<file path="config.mk">
export PLATFORM = ihp-sg13g2
export DESIGN_NAME = debounce_scheduler
export DESIGN_NICKNAME = d
export VERILOG_FILES = /design/src/rtl/debounce_scheduler.sv
export SDC_FILE = /design/constraint.sdc
export NUM_CORES = 1
export LEC_CHECK = 0
export ABC_AREA = 1
export BUFFER_PORTS_ARGS = -buffer_cell sg13g2_buf_2
export CORE_ASPECT_RATIO = 0.75
export CORE_MARGIN = 17
export CORE_UTILIZATION = 64
export CTS_CLUSTER_SIZE = 4
export DETAILED_ROUTE_END_ITERATION = 10
export HOLD_SLACK_MARGIN = 0.05
export PLACE_DENSITY_LB_ADDON = 0.2
export SYNTH_ARGS = -nofsm -noshare
export SYNTH_HDL_FRONTEND = slang
export SYNTH_SLANG_ARGS = --single-unit
</file>
<file path="constraint.sdc">
create_clock -name clk -period 1.99 [get_ports clk]
set_input_delay 0.398 -clock clk [delete_from_list [all_inputs] [get_ports clk]]
set_output_delay 0.398 -clock clk [all_outputs]
set_load 0.02 [all_outputs]
</file>
<file path="src/rtl/debounce_scheduler.sv">
// debounce_scheduler: debounces N_BTN push-buttons with a single shared hold timer.
// A round-robin scheduler lends the timer to one button whose synchronized level
// differs from its committed level. The new level is committed only after it holds
// for DEBOUNCE_CYCLES. If it bounces back early, the window is dropped.
//
// Ports
//   clk            system clock, rising edge
//   rst_n          asynchronous active-low reset
//   button         raw asynchronous button levels
//   stable         debounced committed levels
//   press          one-cycle pulse on a committed 0->1
//   release_pulse  one-cycle pulse on a committed 1->0 ("release" is a reserved word)
//   busy           timer currently owned
//   owner          index of the timer owner, 0 when idle
module debounce_scheduler #(
  parameter int unsigned N_BTN           = 4,
  parameter int unsigned IDX_W           = 2,
  parameter int unsigned CNT_W           = 19,
  parameter int unsigned DEBOUNCE_CYCLES = 500000
) (
  input  logic             clk,
  input  logic             rst_n,
  input  logic [N_BTN-1:0] button,
  output logic [N_BTN-1:0] stable,
  output logic [N_BTN-1:0] press,
  output logic [N_BTN-1:0] release_pulse,
  output logic             busy,
  output logic [IDX_W-1:0] owner
);

  localparam logic [IDX_W-1:0] LastIdx = IDX_W'(N_BTN - 1);
  localparam logic [IDX_W:0]   NBtnExt = (IDX_W + 1)'(N_BTN);
  localparam logic [CNT_W-1:0] CntLast = CNT_W'(DEBOUNCE_CYCLES - 1);

  typedef enum logic [0:0] {StIdle, StTiming} state_e;

  state_e             state_q, state_d;
  logic [N_BTN-1:0]   sync0_q, sync1_q;
  logic [N_BTN-1:0]   stable_q, stable_d;
  logic [N_BTN-1:0]   press_q, press_d;
  logic [N_BTN-1:0]   release_q, release_d;
  logic [CNT_W-1:0]   cnt_q, cnt_d;
  logic [IDX_W-1:0]   rr_ptr_q, rr_ptr_d;
  logic [IDX_W-1:0]   owner_q, owner_d;
  logic               busy_q, busy_d;

  logic [N_BTN-1:0]   pending;
  logic               grant_valid;
  logic [IDX_W-1:0]   grant_idx;
  logic [IDX_W:0]     cand;
  logic [IDX_W-1:0]   ptr_after_owner;

  // A set bit means the synchronized level disagrees with the committed level.
  assign pending = sync1_q ^ stable_q;

  // Round-robin scan starting at rr_ptr. The extra index bit holds rr_ptr+off
  // before the wrap, so N_BTN does not have to be a power of two.
  always_comb begin
    grant_valid = 1'b0;
    grant_idx   = '0;
    cand        = '0;
    for (int unsigned off = 0; off < N_BTN; off++) begin
      cand = {1'b0, rr_ptr_q} + (IDX_W + 1)'(off);
      if (cand >= NBtnExt) begin
        cand = cand - NBtnExt;
      end
      if (!grant_valid && pending[cand[IDX_W-1:0]]) begin
        grant_valid = 1'b1;
        grant_idx   = cand[IDX_W-1:0];
      end
    end
  end

  // The pointer moves past the last owner on abort and on commit alike. This keeps
  // a bouncing button from holding the timer forever.
  assign ptr_after_owner = (owner_q == LastIdx) ? '0 : owner_q + IDX_W'(1);

  always_comb begin
    state_d   = state_q;
    cnt_d     = cnt_q;
    rr_ptr_d  = rr_ptr_q;
    owner_d   = owner_q;
    stable_d  = stable_q;
    press_d   = '0;
    release_d = '0;

    case (state_q)
      StIdle: begin
        owner_d = '0;
        if (grant_valid) begin
          owner_d = grant_idx;
          cnt_d   = '0;
          state_d = StTiming;
        end
      end
      StTiming: begin
        if (sync1_q[owner_q] == stable_q[owner_q]) begin
          // Input bounced back: drop the window and leave the level as it was.
          state_d  = StIdle;
          rr_ptr_d = ptr_after_owner;
          owner_d  = '0;
        end else if (cnt_q == CntLast) begin
          stable_d[owner_q] = sync1_q[owner_q];
          if (sync1_q[owner_q]) begin
            press_d[owner_q] = 1'b1;
          end else begin
            release_d[owner_q] = 1'b1;
          end
          rr_ptr_d = ptr_after_owner;
          owner_d  = '0;
          state_d  = StIdle;
        end else begin
          cnt_d = cnt_q + CNT_W'(1);
        end
      end
      default: begin
        state_d = StIdle;
        owner_d = '0;
      end
    endcase

    busy_d = (state_d == StTiming);
  end

  always_ff @(posedge clk or negedge rst_n) begin
    if (!rst_n) begin
      state_q   <= StIdle;
      sync0_q   <= '0;
      sync1_q   <= '0;
      stable_q  <= '0;
      press_q   <= '0;
      release_q <= '0;
      cnt_q     <= '0;
      rr_ptr_q  <= '0;
      owner_q   <= '0;
      busy_q    <= 1'b0;
    end else begin
      state_q   <= state_d;
      sync0_q   <= button;
      sync1_q   <= sync0_q;
      stable_q  <= stable_d;
      press_q   <= press_d;
      release_q <= release_d;
      cnt_q     <= cnt_d;
      rr_ptr_q  <= rr_ptr_d;
      owner_q   <= owner_d;
      busy_q    <= busy_d;
    end
  end

  assign stable        = stable_q;
  assign press         = press_q;
  assign release_pulse = release_q;
  assign busy          = busy_q;
  assign owner         = owner_q;

endmodule

</file>
== Word level (Yosys, flattened, before mapping) ==
Cells that the tools add are included.

* Register bits: 44
* Bits of input ports: 6
* Output and inout port bits: 15
* Logic and storage cells: 99

* $add $sub $neg: 9
* $lt $le $gt $ge: 10
* Eq/ne operators: 7
* Multiplexer cells: 50
* Bitwise gates (word level): 3
* Reductions and logical operators: 11

{| class="wikitable"
|+ Operator list
! operator !! number
|-
| $mux 19 || 3
|-
| $pmux 19 s2 || 1
|-
| $mux 4 || 8
|-
| $mux 2 || 14
|-
| $add 19x1->19 const B || 1
|-
| $eq 19x19->1 const B || 1
|-
| $lt 2x3->1 const B || 5
|-
| $mux 1 || 14
|-
| $bmux 1 s2 || 6
|-
| $ge 3x3->1 const B || 3
|-
| $sub 2x1->2 const B || 4
|-
| $add 2x2->3 const B || 2
|-
| $ne 2x2->1 const B || 3
|-
| $reduce_and 3->1 || 2
|-
| $bwmux 4 || 1
|-
| $logic_and 1x1->1 || 4
|-
| $pmux 2 s2 || 1
|-
| $xor 4x4->4 || 1
|-
| $add 2x1->3 const B || 1
|-
| $ge 2x3->1 const B || 1
|-
| $logic_not 1->1 || 3
|-
| $ne 3x1->1 const B || 1
|-
| $add 2x1->2 const B || 1
|-
| $demux 1 s2 || 1
|-
| other kinds (7) || 8
|}

== Longest topological paths before layout ==
Gate-level depths: netlist of run 1.

* Depth after elaboration: 16
* Depth in mapped cells: 15
* Mapped depth without buffers: 13

== Worst setup path before layout of run 1 ==
OpenSTA, ideal clock, no wires.

* Path type: flip-flop to flip-flop
* Start: register owner_q[1], in the netlist owner[1]
* End: register cnt_q[2]
* Setup time: 0.119 ns
* Data arrival time: 1.184 ns
* Required time: 1.871 ns
* Slack: 0.687 ns
* Cell stages (with the launch flop): 15
* Period minus slack after synthesis: 1.303 ns
* Cell sequence: dfrbpq_1 > buf_8 > inv_2 > nand2_2 > nor2b_1 > nor2_1 > nand2_1 > nand2_1 > nand2_2 > nand3_1 > buf_4 > nand2_2 > buf_8 > a21oi_1 > nor2_1

* Cells in the longest elaborated chain, start to end: 5
* Elaborated cells on any way between the ends: 7

{| class="wikitable"
|+ RTL lines
! what !! RTL line !! source
|-
| from (decl) || 44 || <nowiki>logic [IDX_W-1:0] owner_q, owner_d;</nowiki>
|-
| from (signal assigned) || 146 || <nowiki>owner_q <= owner_d;</nowiki>
|-
| $bmux 1 s2 || 97 || <nowiki>if (sync1_q[owner_q] == stable_q[owner_q]) begin</nowiki>
|-
| $mux 1 (implied by the code) || 97 ||
|-
| $eq 1x1->1 (*) || 97 ||
|-
| $ne 2x2->1 (no source line) (*) || -- ||
|-
| $reduce_and 3->1 (no source line) (*) || -- ||
|-
| to (signal assigned) || 144 || <nowiki>cnt_q <= cnt_d;</nowiki>
|-
| to (decl) || 42 || <nowiki>logic [CNT_W-1:0] cnt_q, cnt_d;</nowiki>
|}

Every way passes the cells marked *; elsewhere a longest branch is shown, timed or not. The select of a mux whose other input is x is not followed.
A chain may end at the register's enable or synchronous reset.

== Worst setup path in the final report of run 1 ==
* Start: register owner_q[1], in the netlist owner[1]
* End: register cnt_q[13]

Same word-level chain as after synthesis.

==> results of run 1 <==
[area by class of cell]
class / instances / area, sq um / share of cell area, %
Sequential cell: 44 / 2160 / 46.0
Multi-Input combinational cell: 215 / 1880 / 40.1
Inverter: 33 / 191 / 4.07
Clock inverter: 4 / 21.8 / 0.465
Clock buffer: 9 / 131 / 2.79
Timing Repair Buffer: 37 / 307 / 6.54
[registers in the layout, indices dropped and copies added (netlist names)]
name	flops
press	4
release_pulse	4
rr_ptr_q	2
sync1_q	4
busy	1
sync0_q	4
stable	4
cnt_q	19
owner	2
[logic make-up after synthesis]
| kind of cell | synth area share [%] |
|---|---|
| XOR/XNOR | 2.00 |
| AND/OR/NAND/NOR | 31.7 |
| buffers and inverters | 7.21 |
| flip-flops | 49.5 |
| AO/OA/AOI/OAI | 9.51 |
[how the worst min path moves through the flow]
| stage | startpoint | end | slack [ns] | cells after the start |
|---|---|---|---|---|
| 3_3_place_gp | sync0_q[2] | sync1_q[2] | 0.18 | 0 |
| 4_1_cts | sync0_q[3] | sync1_q[3] | 0.19 | 0 |
| 5_1_grt | sync0_q[3] | sync1_q[3] | 0.19 | 0 |
| 6_report | sync0_q[3] | sync1_q[3] | 0.19 | 0 |
| 3_5_place_dp | sync0_q[2] | sync1_q[2] | 0.18 | 0 |
| 2_1_floorplan | sync0_q[0] | sync1_q[0] | 0.18 | 0 |
[per-stage QoR]
| stage | hold WS [ns] | cell area, sq um | total power, mW | setup WS [ns] | utilization (%) |
|---|---|---|---|---|---|
| finish | 0.192 | 4690 | 2.40 | 0.291 | 72.8 |
| global route | 0.191 | 4690 | 2.53 | 0.119 | 72.8 |
| CTS | 0.192 | 4690 | 2.40 | 0.326 | 72.8 |
| detailed placement | 0.185 | 4530 | 2.03 | 0.347 | 70.5 |
| global placement | 0.184 | 4530 | 2.02 | 0.410 | 70.5 |
| floorplan | 0.184 | 4350 | 1.93 | 0.687 | - |
[per-layer routing]
layer / global-route usage [%] / vias up / share of wire, %
Metal1: - / 1100 / -
Metal2: 18.0 / 896 / 45
Metal3: 13.7 / 54 / 50
Metal4: 0 / 0 / 4.6
Metal5: 0 / - / 0
[worst max-delay path: stages, from the launching register on]
cell and delay, ns:
dfrbpq_1 0.25, buf_1 0.18, nor2_1 0.08, nand2_1 0.04, nand2_1 0.07, nor2_1 0.10, nand2_1 0.11, nand2_2 0.06
nand3_1 0.11, nand2_2 0.09, buf_1 0.15, buf_1 0.18, nand3_1 0.10, o21ai_1 0.05
[layout by cell type, fill, tap and decap left out]
| master | netlist | final |
|---|---|---|
| inv_2 | 3 | 3 |
| xor2_1 | 4 | 4 |
| a22oi_1 | 1 | 1 |
| nand3_1 | 24 | 24 |
| buf_1 | 2 | 16 |
| nand2b_1 | 3 | 3 |
| buf_2 | 1 | 21 |
| nand4_1 | 8 | 8 |
| nor2_1 | 33 | 33 |
| nor2b_1 | 6 | 6 |
| a21oi_1 | 16 | 16 |
| nand3b_1 | 1 | 1 |
| inv_4 | 1 | 1 |
| nor3_1 | 8 | 8 |
| a21o_1 | 1 | 1 |
| nand2_1 | 61 | 61 |
| xnor2_1 | 2 | 2 |
| nor2b_2 | 3 | 3 |
| dfrbpq_1 | 44 | 44 |
| nor4_1 | 4 | 4 |
| nand2_2 | 8 | 8 |
| nor2_2 | 4 | 4 |
| inv_1 | 29 | 33 |
| o21ai_1 | 27 | 27 |
| buf_4 | 2 | 9 |
| or4_1 | 1 | 1 |
[power groups by stage]
stage,clock [mW],combinational (mW),sequential [mW]
after global routing,0.410,0.744,1.38
after detailed placement,0,0.648,1.38
after global placement,0,0.638,1.38
after floorplan,0,0.560,1.37
final,0.363,0.662,1.37
after CTS,0.374,0.654,1.37
==> summary.md, run 1 <==
| Metric | Value |
|---|---|
| Yosys Warn Count | `1` |
| Pins over their fanout limit | `0` |
| Post-CTS Setup Inserts | `0` |
| Max transition margin | `about 86%` |
| DR WL/cell | `slightly above 20 microns` |
| Number of H-tree levels | `3` |
| Number of global-route vias before repair | `just over 2k` |
| Initial antenna violation count | `0` |
| Yosys top cell area share | `just under 50%` |
| Clock tree buffer depth | `2` |
| Placed insts | `about 330` |
| Worst Path Max Fanout | `8` |
| Final Non-Filler Cells | `342` |
| Sw frac | `29.4%` |
| NumNets Final | `346` |
| PD cells | `511 nW/um^2` |
| DR iter-0 viols | `~110` |
| Post-Syn Area | `4350 sq um` |
| N_diodes | `0` |
| WL Metal4 | `322 microns` |
| Starting Density | `67.6%` |
| Clk Latency, worst-skew pair | `0.22 ns` |
| F_max | `589 MHz` |
| Largest net degree at the start of global routing | `9` |
| Critical path startpoint category | `register` |
| Leak | `127 nW` |
| Prevailing post-synth register cell | `dfrbpq_1` |
| Crit end category | `register` |
| Residual DRC | `0` |
| Status | `complete, no violations` |
| Final hold vios | `0` |
| DR vias | `2050` |
| Sink Count | `44` |
| Num CTS Buffers | `9` |
| Crit Path Category | `register to register` |
| Die X | `129 microns` |
| Drt via density | `about 6` |
| Clock share of power | `15.1%` |
| Distinct cells, synth | `27` |
| R2R setup slack | `just under 0.3 ns` |
| CP Data Arrival Time | `1.79 ns` |
| Port bufs | `20` |
| Drt first pass iters | `4` |
| Actual slew at the worst max-slew pin | `0.360 ns` |
| RSZ-0062 raised after global routing | `no` |
| Commonest cells in the synthesized netlist | `61 x nand2_1, 44 x dfrbpq_1, 33 x nor2_1` |
| P&R area growth vs syn | `7.71%` |
| Dominant cell type by area after synthesis | `dfrbpq_1` |
| DRT Wirelength | `around 7000 microns` |
| GRT Residual Overflow | `0` |
| Total track usage | `7.83%` |
| Height of the chip | `between 100 and 150 microns` |
| Reg2reg end | `cnt_q[13]` |
| Clock Pin Slew Worst Setup and Hold Paths | `roughly 0.05 ns` |
| Critical Path Source | `owner[1]` |
| Metal3 Routed Length | `3510 microns` |
| Share of layout cells above drive strength 1 | `14.3%` |
| Placer Congestion | `about 0.47` |
| Final setup TNS | `0 ns` |
| First-pass GRT wire length | `around 12000 microns` |
| Post-layout minimum cycle time | `1.70 ns` |
| Clk root buf | `buf_4` |
| Seq pwr share | `57.2%` |
| Post-CTS Hold Fix Bufs | `0` |
| Post-Syn Instances | `300` |
| Pint | `roughly 1.7 mW` |
| Most common cell in the netlist | `nand2_1` |
| Well tap count | `0` |
| Comb pwr share | `27.7%` |
| # fillers | `328` |
| Reg2reg path depth | `13` |
| Endpoints failing setup | `0` |
| WP data required | `between 2 and 2.5 ns` |
| Worst reg2reg startpoint | `owner[1]` |
| Most area-consuming cells after synthesis | `dfrbpq_1 50%, nand2_1 10%, o21ai_1 5.6%` |
| Antenna viol nets, final | `0` |
| Worst vdd rail ir drop | `5.27 mV` |
| DP HPWL | `5480 microns` |
| WL Metal2 | `3180 microns` |
| Core footprint | `6430 sq um` |
| CTS tree | `built` |
| Sequential share of the synthesized area | `approximately half` |
| Final Cycle Share | `85.4%` |
| I/O pin total | `21` |
| Syn_nets | `approximately 300` |
| Site row count | `18` |
| Resized cells post-CTS | `0` |
| FF+latch count, synth | `between 40 and 50` |
| NetSw | `0.703 mW` |
| Max-cap violations | `0` |
| Clock skew | `0.00799 ns` |
| Hold WC Path Type | `register to register` |
| Post-synthesis area per instance | `14.5 sq um` |
| End of the critical path | `cnt_q[13]` |
| Max-slew violations | `0` |
| DIE AREA | `13600 sq um` |
Power figures use the tool's default switching activity.
==> run 2, diff against run 1 <==
--- a/config.mk
+++ b/config.mk
@@ -6,7 +6,7 @@
 export NUM_CORES = 1
 export LEC_CHECK = 0
 export ABC_AREA = 1
-export BUFFER_PORTS_ARGS = -buffer_cell sg13g2_buf_2
+export BUFFER_PORTS_ARGS = -buffer_cell sg13g2_buf_4
 export CORE_ASPECT_RATIO = 0.75
 export CORE_MARGIN = 17
 export CORE_UTILIZATION = 64
==> run 2 against run 1 <==
  * Maximum frequency rose by 0.56%
  * Largest cell class unchanged
  * Clock power rose by 1%
  * Total power rose by 1.5%
  * Highest routed layer is now Metal5
  * Critical endpoint is now cnt_q[16]
  * Largest power group unchanged
==> summary.md, run 2 (same netlist as run 1, synthesis figures left out) <==
| Metric | Value |
|---|---|
| Largest register FFs | `19` |
| Placed insts | `329` |
| Clock share of power | `15.1%` |
| Worst Path Buf+Inv | `3` |
| Port bufs | `20` |
| Crit Path Category | `register to register` |
| DRT Wirelength | `7390 microns` |
| Placer Congestion | `0.459` |
| NetSw | `just over 0.7 mW` |
| Resized cells post-CTS | `0` |
| Clock Pin Slew Worst Setup and Hold Paths | `0.05 ns` |
| Design area | `4790 sq um` |
| Clock tree buffer depth | `2` |
| Worst Path Max Fanout | `8` |
| Pins over their fanout limit | `0` |
| Pint | `1.70 mW` |
| Site row count | `18` |
| F_max | `just under 600 MHz` |
| Min-delay src | `sync0_q[0]` |
| Core footprint | `around 6400 sq um` |
| PD cells | `507 nW/um^2` |
| Clock skew | `about 0.009 ns` |
| RSZ-0062 raised after global routing | `no` |
| Cell Area, Placed | `approximately 4600 sq um` |
| First-pass GRT wire length | `about 12000 microns` |
| Die X | `129 microns` |
| WP data required | `2.12 ns` |
| Most frequent cells in the layout | `61 x nand2_1, 44 x dfrbpq_1, 33 x inv_1, 33 x nor2_1, 29 x buf_4` |
| Starting Density | `67.6%` |
| DR iter-0 viols | `130` |
| DR WL/cell | `21.6 microns` |
| Sink Count | `44` |
| Drt via density | `6.17` |
| DR vias | `2111` |
| Seq pwr share | `56.1%` |
| Number of global-route vias before repair | `between 2k and 2.5k` |
| N_diodes | `0` |
| Post-CTS Hold Fix Bufs | `0` |
| Critical path cell sequence | `buf_1 -> nor2_1 -> nand2_1 -> nand2_1 -> nor2_1 -> nand2_1 -> nand2_2 -> nand3_1 -> nand2_2 -> buf_1 -> buf_1 -> o21ai_1 -> nor2b_2` |
| DP HPWL | `5820 microns` |
| Post-CTS Setup Inserts | `0` |
| Crit-path max cell delay | `0.24 ns` |
| Status | `complete, no violations` |
| Most common cell after layout, fill and taps aside | `nand2_1` |
| Max-slew violations | `0` |
| Largest net degree at the start of global routing | `9` |
| NumNets Final | `346` |
| Initial antenna violation count | `0` |
| Antenna viol nets, final | `0` |
| Worst vdd rail ir drop | `6.19 mV` |
| Critical path startpoint category | `register` |
| Number of H-tree levels | `3` |
| Clk Latency, worst-skew pair | `0.24 ns` |
| Drt first pass iters | `4` |
| Endpoints failing setup | `0` |
| Total track usage | `8.19%` |
| Max-cap violations | `0` |
| Residual DRC | `0` |
| Sw frac | `just under 30%` |
| Share of layout cells above drive strength 1 | `approximately 14%` |
| CP delay by family, top | `simple AND/OR/NAND/NOR gates` |
| P&R area growth vs syn | `10.2%` |
| Num CTS Buffers | `9` |
| Slowest stage cell, crit path | `dfrbpq_1` |
| Leak | `128 nW` |
| DIE AREA | `13600 sq um` |
| Biggest register | `cnt_q` |
| Worst reg2reg startpoint | `owner[1]` |
| Critical Path Source | `owner[1]` |
| Crit end category | `register` |
| Final Non-Filler Cells | `342` |
| Comb pwr share | `28.8%` |
| Final hold vios | `0` |
| Final Cycle Share | `a little over four fifths` |
| Clk root buf | `buf_4` |
| I/O pin total | `21` |
| Hold WC Path Type | `register to register` |
| Max transition margin | `86.4%` |
| Power Total | `2.43 mW` |
| GRT Residual Overflow | `0` |
| CP Data Arrival Time | `1.81 ns` |
| Post-layout minimum cycle time | `~1.7 ns` |
| Final setup TNS | `0 ns` |
| CTS tree | `built` |
| Well tap count | `0` |
| Actual slew at the worst max-slew pin | `~0.34 ns` |
| Height of the chip | `105 microns` |
==> run 2: cell count changes in the layout (fill, tap and decap cells not counted) <==
cell	change
buf_1	+1
buf_4	+20
buf_2	-21
==> run 2: worst paths after layout <==
check / slack, ns / endpoint / depth (start not counted)
setup / recovery: 0.30 / cnt_q[16] / 13
hold / removal: 0.20 / sync1_q[0] / 0
setup reg to reg: 0.30 / cnt_q[16] / 13
hold reg to reg: 0.20 / sync1_q[0] / 0
max in group asynchronous: 1.09 / release_pulse[2] / 3
min in group asynchronous: 0.37 / cnt_q[15] / 1
==> run 2: cell type report <==
class	instances	area [sq um]
sequential	44	2160
multi-input combinational	215	1880
fill	304	1640
timing repair buffer	37	414
inverter	33	191
clock buffer	9	131
clock inverter	4	21.8
==> run 2: power by group through the flow <==
stage                     Sequential (mW)  Clock (mW)  Combinational, mW
final                                1.36       0.367              0.700
after global routing                 1.37       0.407              0.786
after CTS                            1.36       0.373              0.688
after detailed placement             1.38           0              0.682
after global placement               1.37           0              0.662
after floorplan                      1.37           0              0.560
==> run 2: metrics by stage <==
step                      utilization, %  worst slack, ns  hold WS [ns]
after global routing                74.5            0.137         0.202
after detailed placement            72.1            0.358         0.185
final                               74.5            0.301         0.199
after CTS                           74.5            0.350         0.196
after floorplan                        -            0.687         0.184
after global placement              72.1            0.428         0.184
==> run 2: layer usage <==
| metal | track usage [%] | wire [microns] |
|---|---|---|
| Metal5 | 0.137 | 31 |
| Metal3 | 14.0 | 3620 |
| Metal2 | 19.1 | 3470 |
| Metal4 | 0.0701 | 269 |
==> run 3, diff against run 2 <==
--- a/config.mk
+++ b/config.mk
@@ -5,11 +5,11 @@
 export SDC_FILE = /design/constraint.sdc
 export NUM_CORES = 1
 export LEC_CHECK = 0
-export ABC_AREA = 1
+export ABC_AREA = 0
 export BUFFER_PORTS_ARGS = -buffer_cell sg13g2_buf_4
 export CORE_ASPECT_RATIO = 0.75
 export CORE_MARGIN = 17
-export CORE_UTILIZATION = 64
+export CORE_UTILIZATION = 53
 export CTS_CLUSTER_SIZE = 4
 export DETAILED_ROUTE_END_ITERATION = 10
 export HOLD_SLACK_MARGIN = 0.05
==> constraint.sdc (replaced) <==
create_clock -name clk -period 1.54 [get_ports clk]
set_input_delay 0.308 -clock clk [delete_from_list [all_inputs] [get_ports clk]]
set_output_delay 0.308 -clock clk [all_outputs]
set_load 0.02 [all_outputs]
==> run 3 against run 2 <==
  * Final cell count decreased by 24%
  * Clock skew decreased by 0.0023 ns
  * First-iteration DRC count decreased by 17%
  * Critical endpoint is now cnt_q[2]
  * Largest cell class unchanged
==> summary.md, run 3 <==
| Metric | Value |
|---|---|
| Status | `complete, no violations` |
| DR vias | `1724` |
| Yosys top cell area share | `a little over half` |
| Metal3 Routed Length | `3170 microns` |
| Dominant cell type by area after synthesis | `dfrbpq_1` |
| Crit end category | `register` |
| Site row count | `19` |
| Most frequent cells in the layout | `44 x dfrbpq_1, 30 x buf_4, 26 x nor2_1, 22 x buf_1, 19 x o21ai_1` |
| Residual DRC | `0` |
| Sequential share of the synthesized area | `54.8%` |
| Comb pwr share | `around a fifth` |
| WL Metal4 | `250 microns` |
| Clk Latency, worst-skew pair | `around 0.23 ns` |
| Hold WC Path Type | `input port to register` |
| DRT Wirelength | `approximately 6800 microns` |
| Antenna viol nets, final | `0` |
| Syn_nets | `about 210` |
| # fillers | `348` |
| Height of the chip | `109 microns` |
| Max transition margin | `89.2%` |
| N_diodes | `0` |
| Post-synthesis area per instance | `18.9 sq um` |
| Pint | `2.14 mW` |
| Starting Density | `55.3%` |
| Post-Syn Area | `3930 sq um` |
| Max-cap violations | `0` |
| Worst Path Max Fanout | `6` |
| Num CTS Buffers | `9` |
| Total track usage | `7.06%` |
| Endpoints failing setup | `0` |
| Most common cell after layout, fill and taps aside | `dfrbpq_1` |
| DIE AREA | `14500 sq um` |
| Initial antenna violation count | `0` |
| Distinct cells, synth | `35` |
| Final hold slack | `0.165 ns` |
| Post-Syn Instances | `between 200 and 250` |
| I/O pin total | `21` |
| Most common cell in the netlist | `dfrbpq_1` |
| PD cells | `628 nW/um^2` |
| Worst vdd rail ir drop | `3.08 mV` |
| Max-slew violations | `0` |
| Die X | `133 microns` |
| Slowest stage cell, crit path | `mux4_1` |
| DP HPWL | `about 5200 microns` |
| Clock Pin Slew Worst Setup and Hold Paths | `~0.05 ns` |
| FF+latch count, synth | `44` |
| Actual slew at the worst max-slew pin | `about 0.27 ns` |
| Number of global-route vias before repair | `between 1.5k and 2k` |
| Critical path cell sequence | `mux4_1 -> nand2b_2 -> nand2_2 -> nand3_1 -> buf_4 -> buf_1 -> or3_1 -> a21oi_1` |
| Crit Path Category | `register to register` |
| R2R setup slack | `0.09 ns` |
| NumNets Final | `265` |
| CTS tree | `built` |
| WP data required | `1.65 ns` |
| Design area | `4470 sq um` |
| FF+latch area | `around 2200 sq um` |
| Drt via density | `6.61` |
| Leak | `191 nW` |
| Prevailing post-synth register cell | `dfrbpq_1` |
| Number of H-tree levels | `3` |
| First-pass GRT wire length | `roughly 11000 microns` |
| Clock skew | `0.00693 ns` |
| Well tap count | `0` |
| Cell Area, Placed | `4260 sq um` |
| Port bufs | `20` |
| Final hold vios | `0` |
| WL Metal2 | `3290 microns` |
| Commonest cells in the synthesized netlist | `44 x dfrbpq_1, 26 x nor2_1, 19 x o21ai_1` |
| Post-layout minimum cycle time | `roughly 1.4 ns` |
| Largest register FFs | `19` |
| Yosys Warn Count | `1` |
| Final Cycle Share | `between 90% and 100%` |
| Share of layout cells above drive strength 1 | `18.8%` |
| Sw frac | `24.0%` |
| NetSw | `0.675 mW` |
| GRT Residual Overflow | `0` |
| Multi-input logic area | `1590 sq um` |
| DR WL/cell | `26.1 microns` |
| Core footprint | `7100 sq um` |
| F_max | `690 MHz` |
| Clock tree buffer depth | `2` |
| Clock share of power | `between 15 and 20%` |
| P&R area growth vs syn | `13.9%` |
| Power Total | `2.81 mW` |
| Pins over their fanout limit | `0` |
| Clk root buf | `buf_4` |
| Placer Congestion | `0.482` |
| Drt first pass iters | `4` |
| DR iter-0 viols | `roughly 110` |
| Highest Signal Layer | `Metal5` |
| Most area-consuming cells after synthesis | `dfrbpq_1 55%, nor2_1 4.8%, o21ai_1 4.4%` |
| Biggest register | `cnt_q` |
| Critical path startpoint category | `register` |
| Sink Count | `44` |
| Largest net degree at the start of global routing | `9` |
| Crit-path max cell delay | `0.27 ns` |
| CP Data Arrival Time | `1.56 ns` |
| Seq pwr share | `62.1%` |
## run 3: changes by cell type after synthesis, sizes merged, moves of 5 or more
cell	previous run	this run
nand3	24	12
o21ai	27	19
nor2b	9	0
inv	33	10
or3	0	5
nor2	37	26
nand2	69	12
a21oi	16	10
mux2	0	6
## run 3: what timing repair did
item	CTS	global route
setup buffers	0	6
gates resized for setup	0	3
endpoints found under the setup margin	0	15
hold buffers	0	0
## run 3: final timing paths
kind / startpoint / endpoint / depth (start not counted)
max: owner[0] / cnt_q[2] / 8
min: button[0] / sync0_q[0] / 1
max reg2reg: owner[0] / cnt_q[2] / 8
min reg2reg: sync0_q[1] / sync1_q[1] / 0
max in group asynchronous: rst_n / stable[2] / 3
min in group asynchronous: rst_n / cnt_q[6] / 2
## run 3: stage by stage
stage,setup slack [ns],setup TNS [ns],util (%),instances
after floorplan,0.0967,0,-,208
after global placement,0.118,0,60.0,242
after detailed placement,0.0567,0,60.0,242
after CTS,0.0415,0,62.2,255
after global routing,-0.00783,-0.0155,63.0,261
final,0.0909,0,63.0,261
## run 3: worst max-delay path: cells and delay by family, from the launching register on
family	cells	cell delay [ns]
AOI/OAI and AO/OA	1	0.07
buffers and inverters	2	0.22
DFF	1	0.24
muxes	1	0.27
and+or+nand+nor	4	0.53
## run 3: kinds of logic after synthesis
group	after synthesis	synth area share [%]
AND/OR/NAND/NOR	93	22.9
AO/OA/AOI/OAI	31	7.29
flip-flops	44	54.8
buffers and inverters	18	4.89
multiplexers	8	4.89
XOR/XNOR	14	5.17
## run 3: power by group through the flow
stage / sequential, mW / clock, mW / combinational (mW)
after floorplan: 1.76 / 0 / 0.410
after global placement: 1.76 / 0 / 0.517
after detailed placement: 1.76 / 0 / 0.547
after CTS: 1.74 / 0.494 / 0.551
after global routing: 1.75 / 0.537 / 0.653
final: 1.75 / 0.476 / 0.591
## run 3: cell type report
| type | count | share of cell area [%] |
|---|---|---|
| Sequential cell | 44 | 48.2 |
| Multi-Input combinational cell | 146 | 35.5 |
| Timing Repair Buffer | 48 | 11.7 |
| Clock buffer | 9 | 2.92 |
| Inverter | 10 | 1.22 |
| Clock inverter | 4 | 0.487 |
## run 3: layer usage
| layer | GRT usage, % | vias to the layer above |
|---|---|---|
| Metal4 | 0.127 | 11 |
| Metal3 | 11.8 | 55 |
| Metal2 | 16.8 | 776 |
| Metal5 | 0 | - |
| Metal1 | - | 882 |
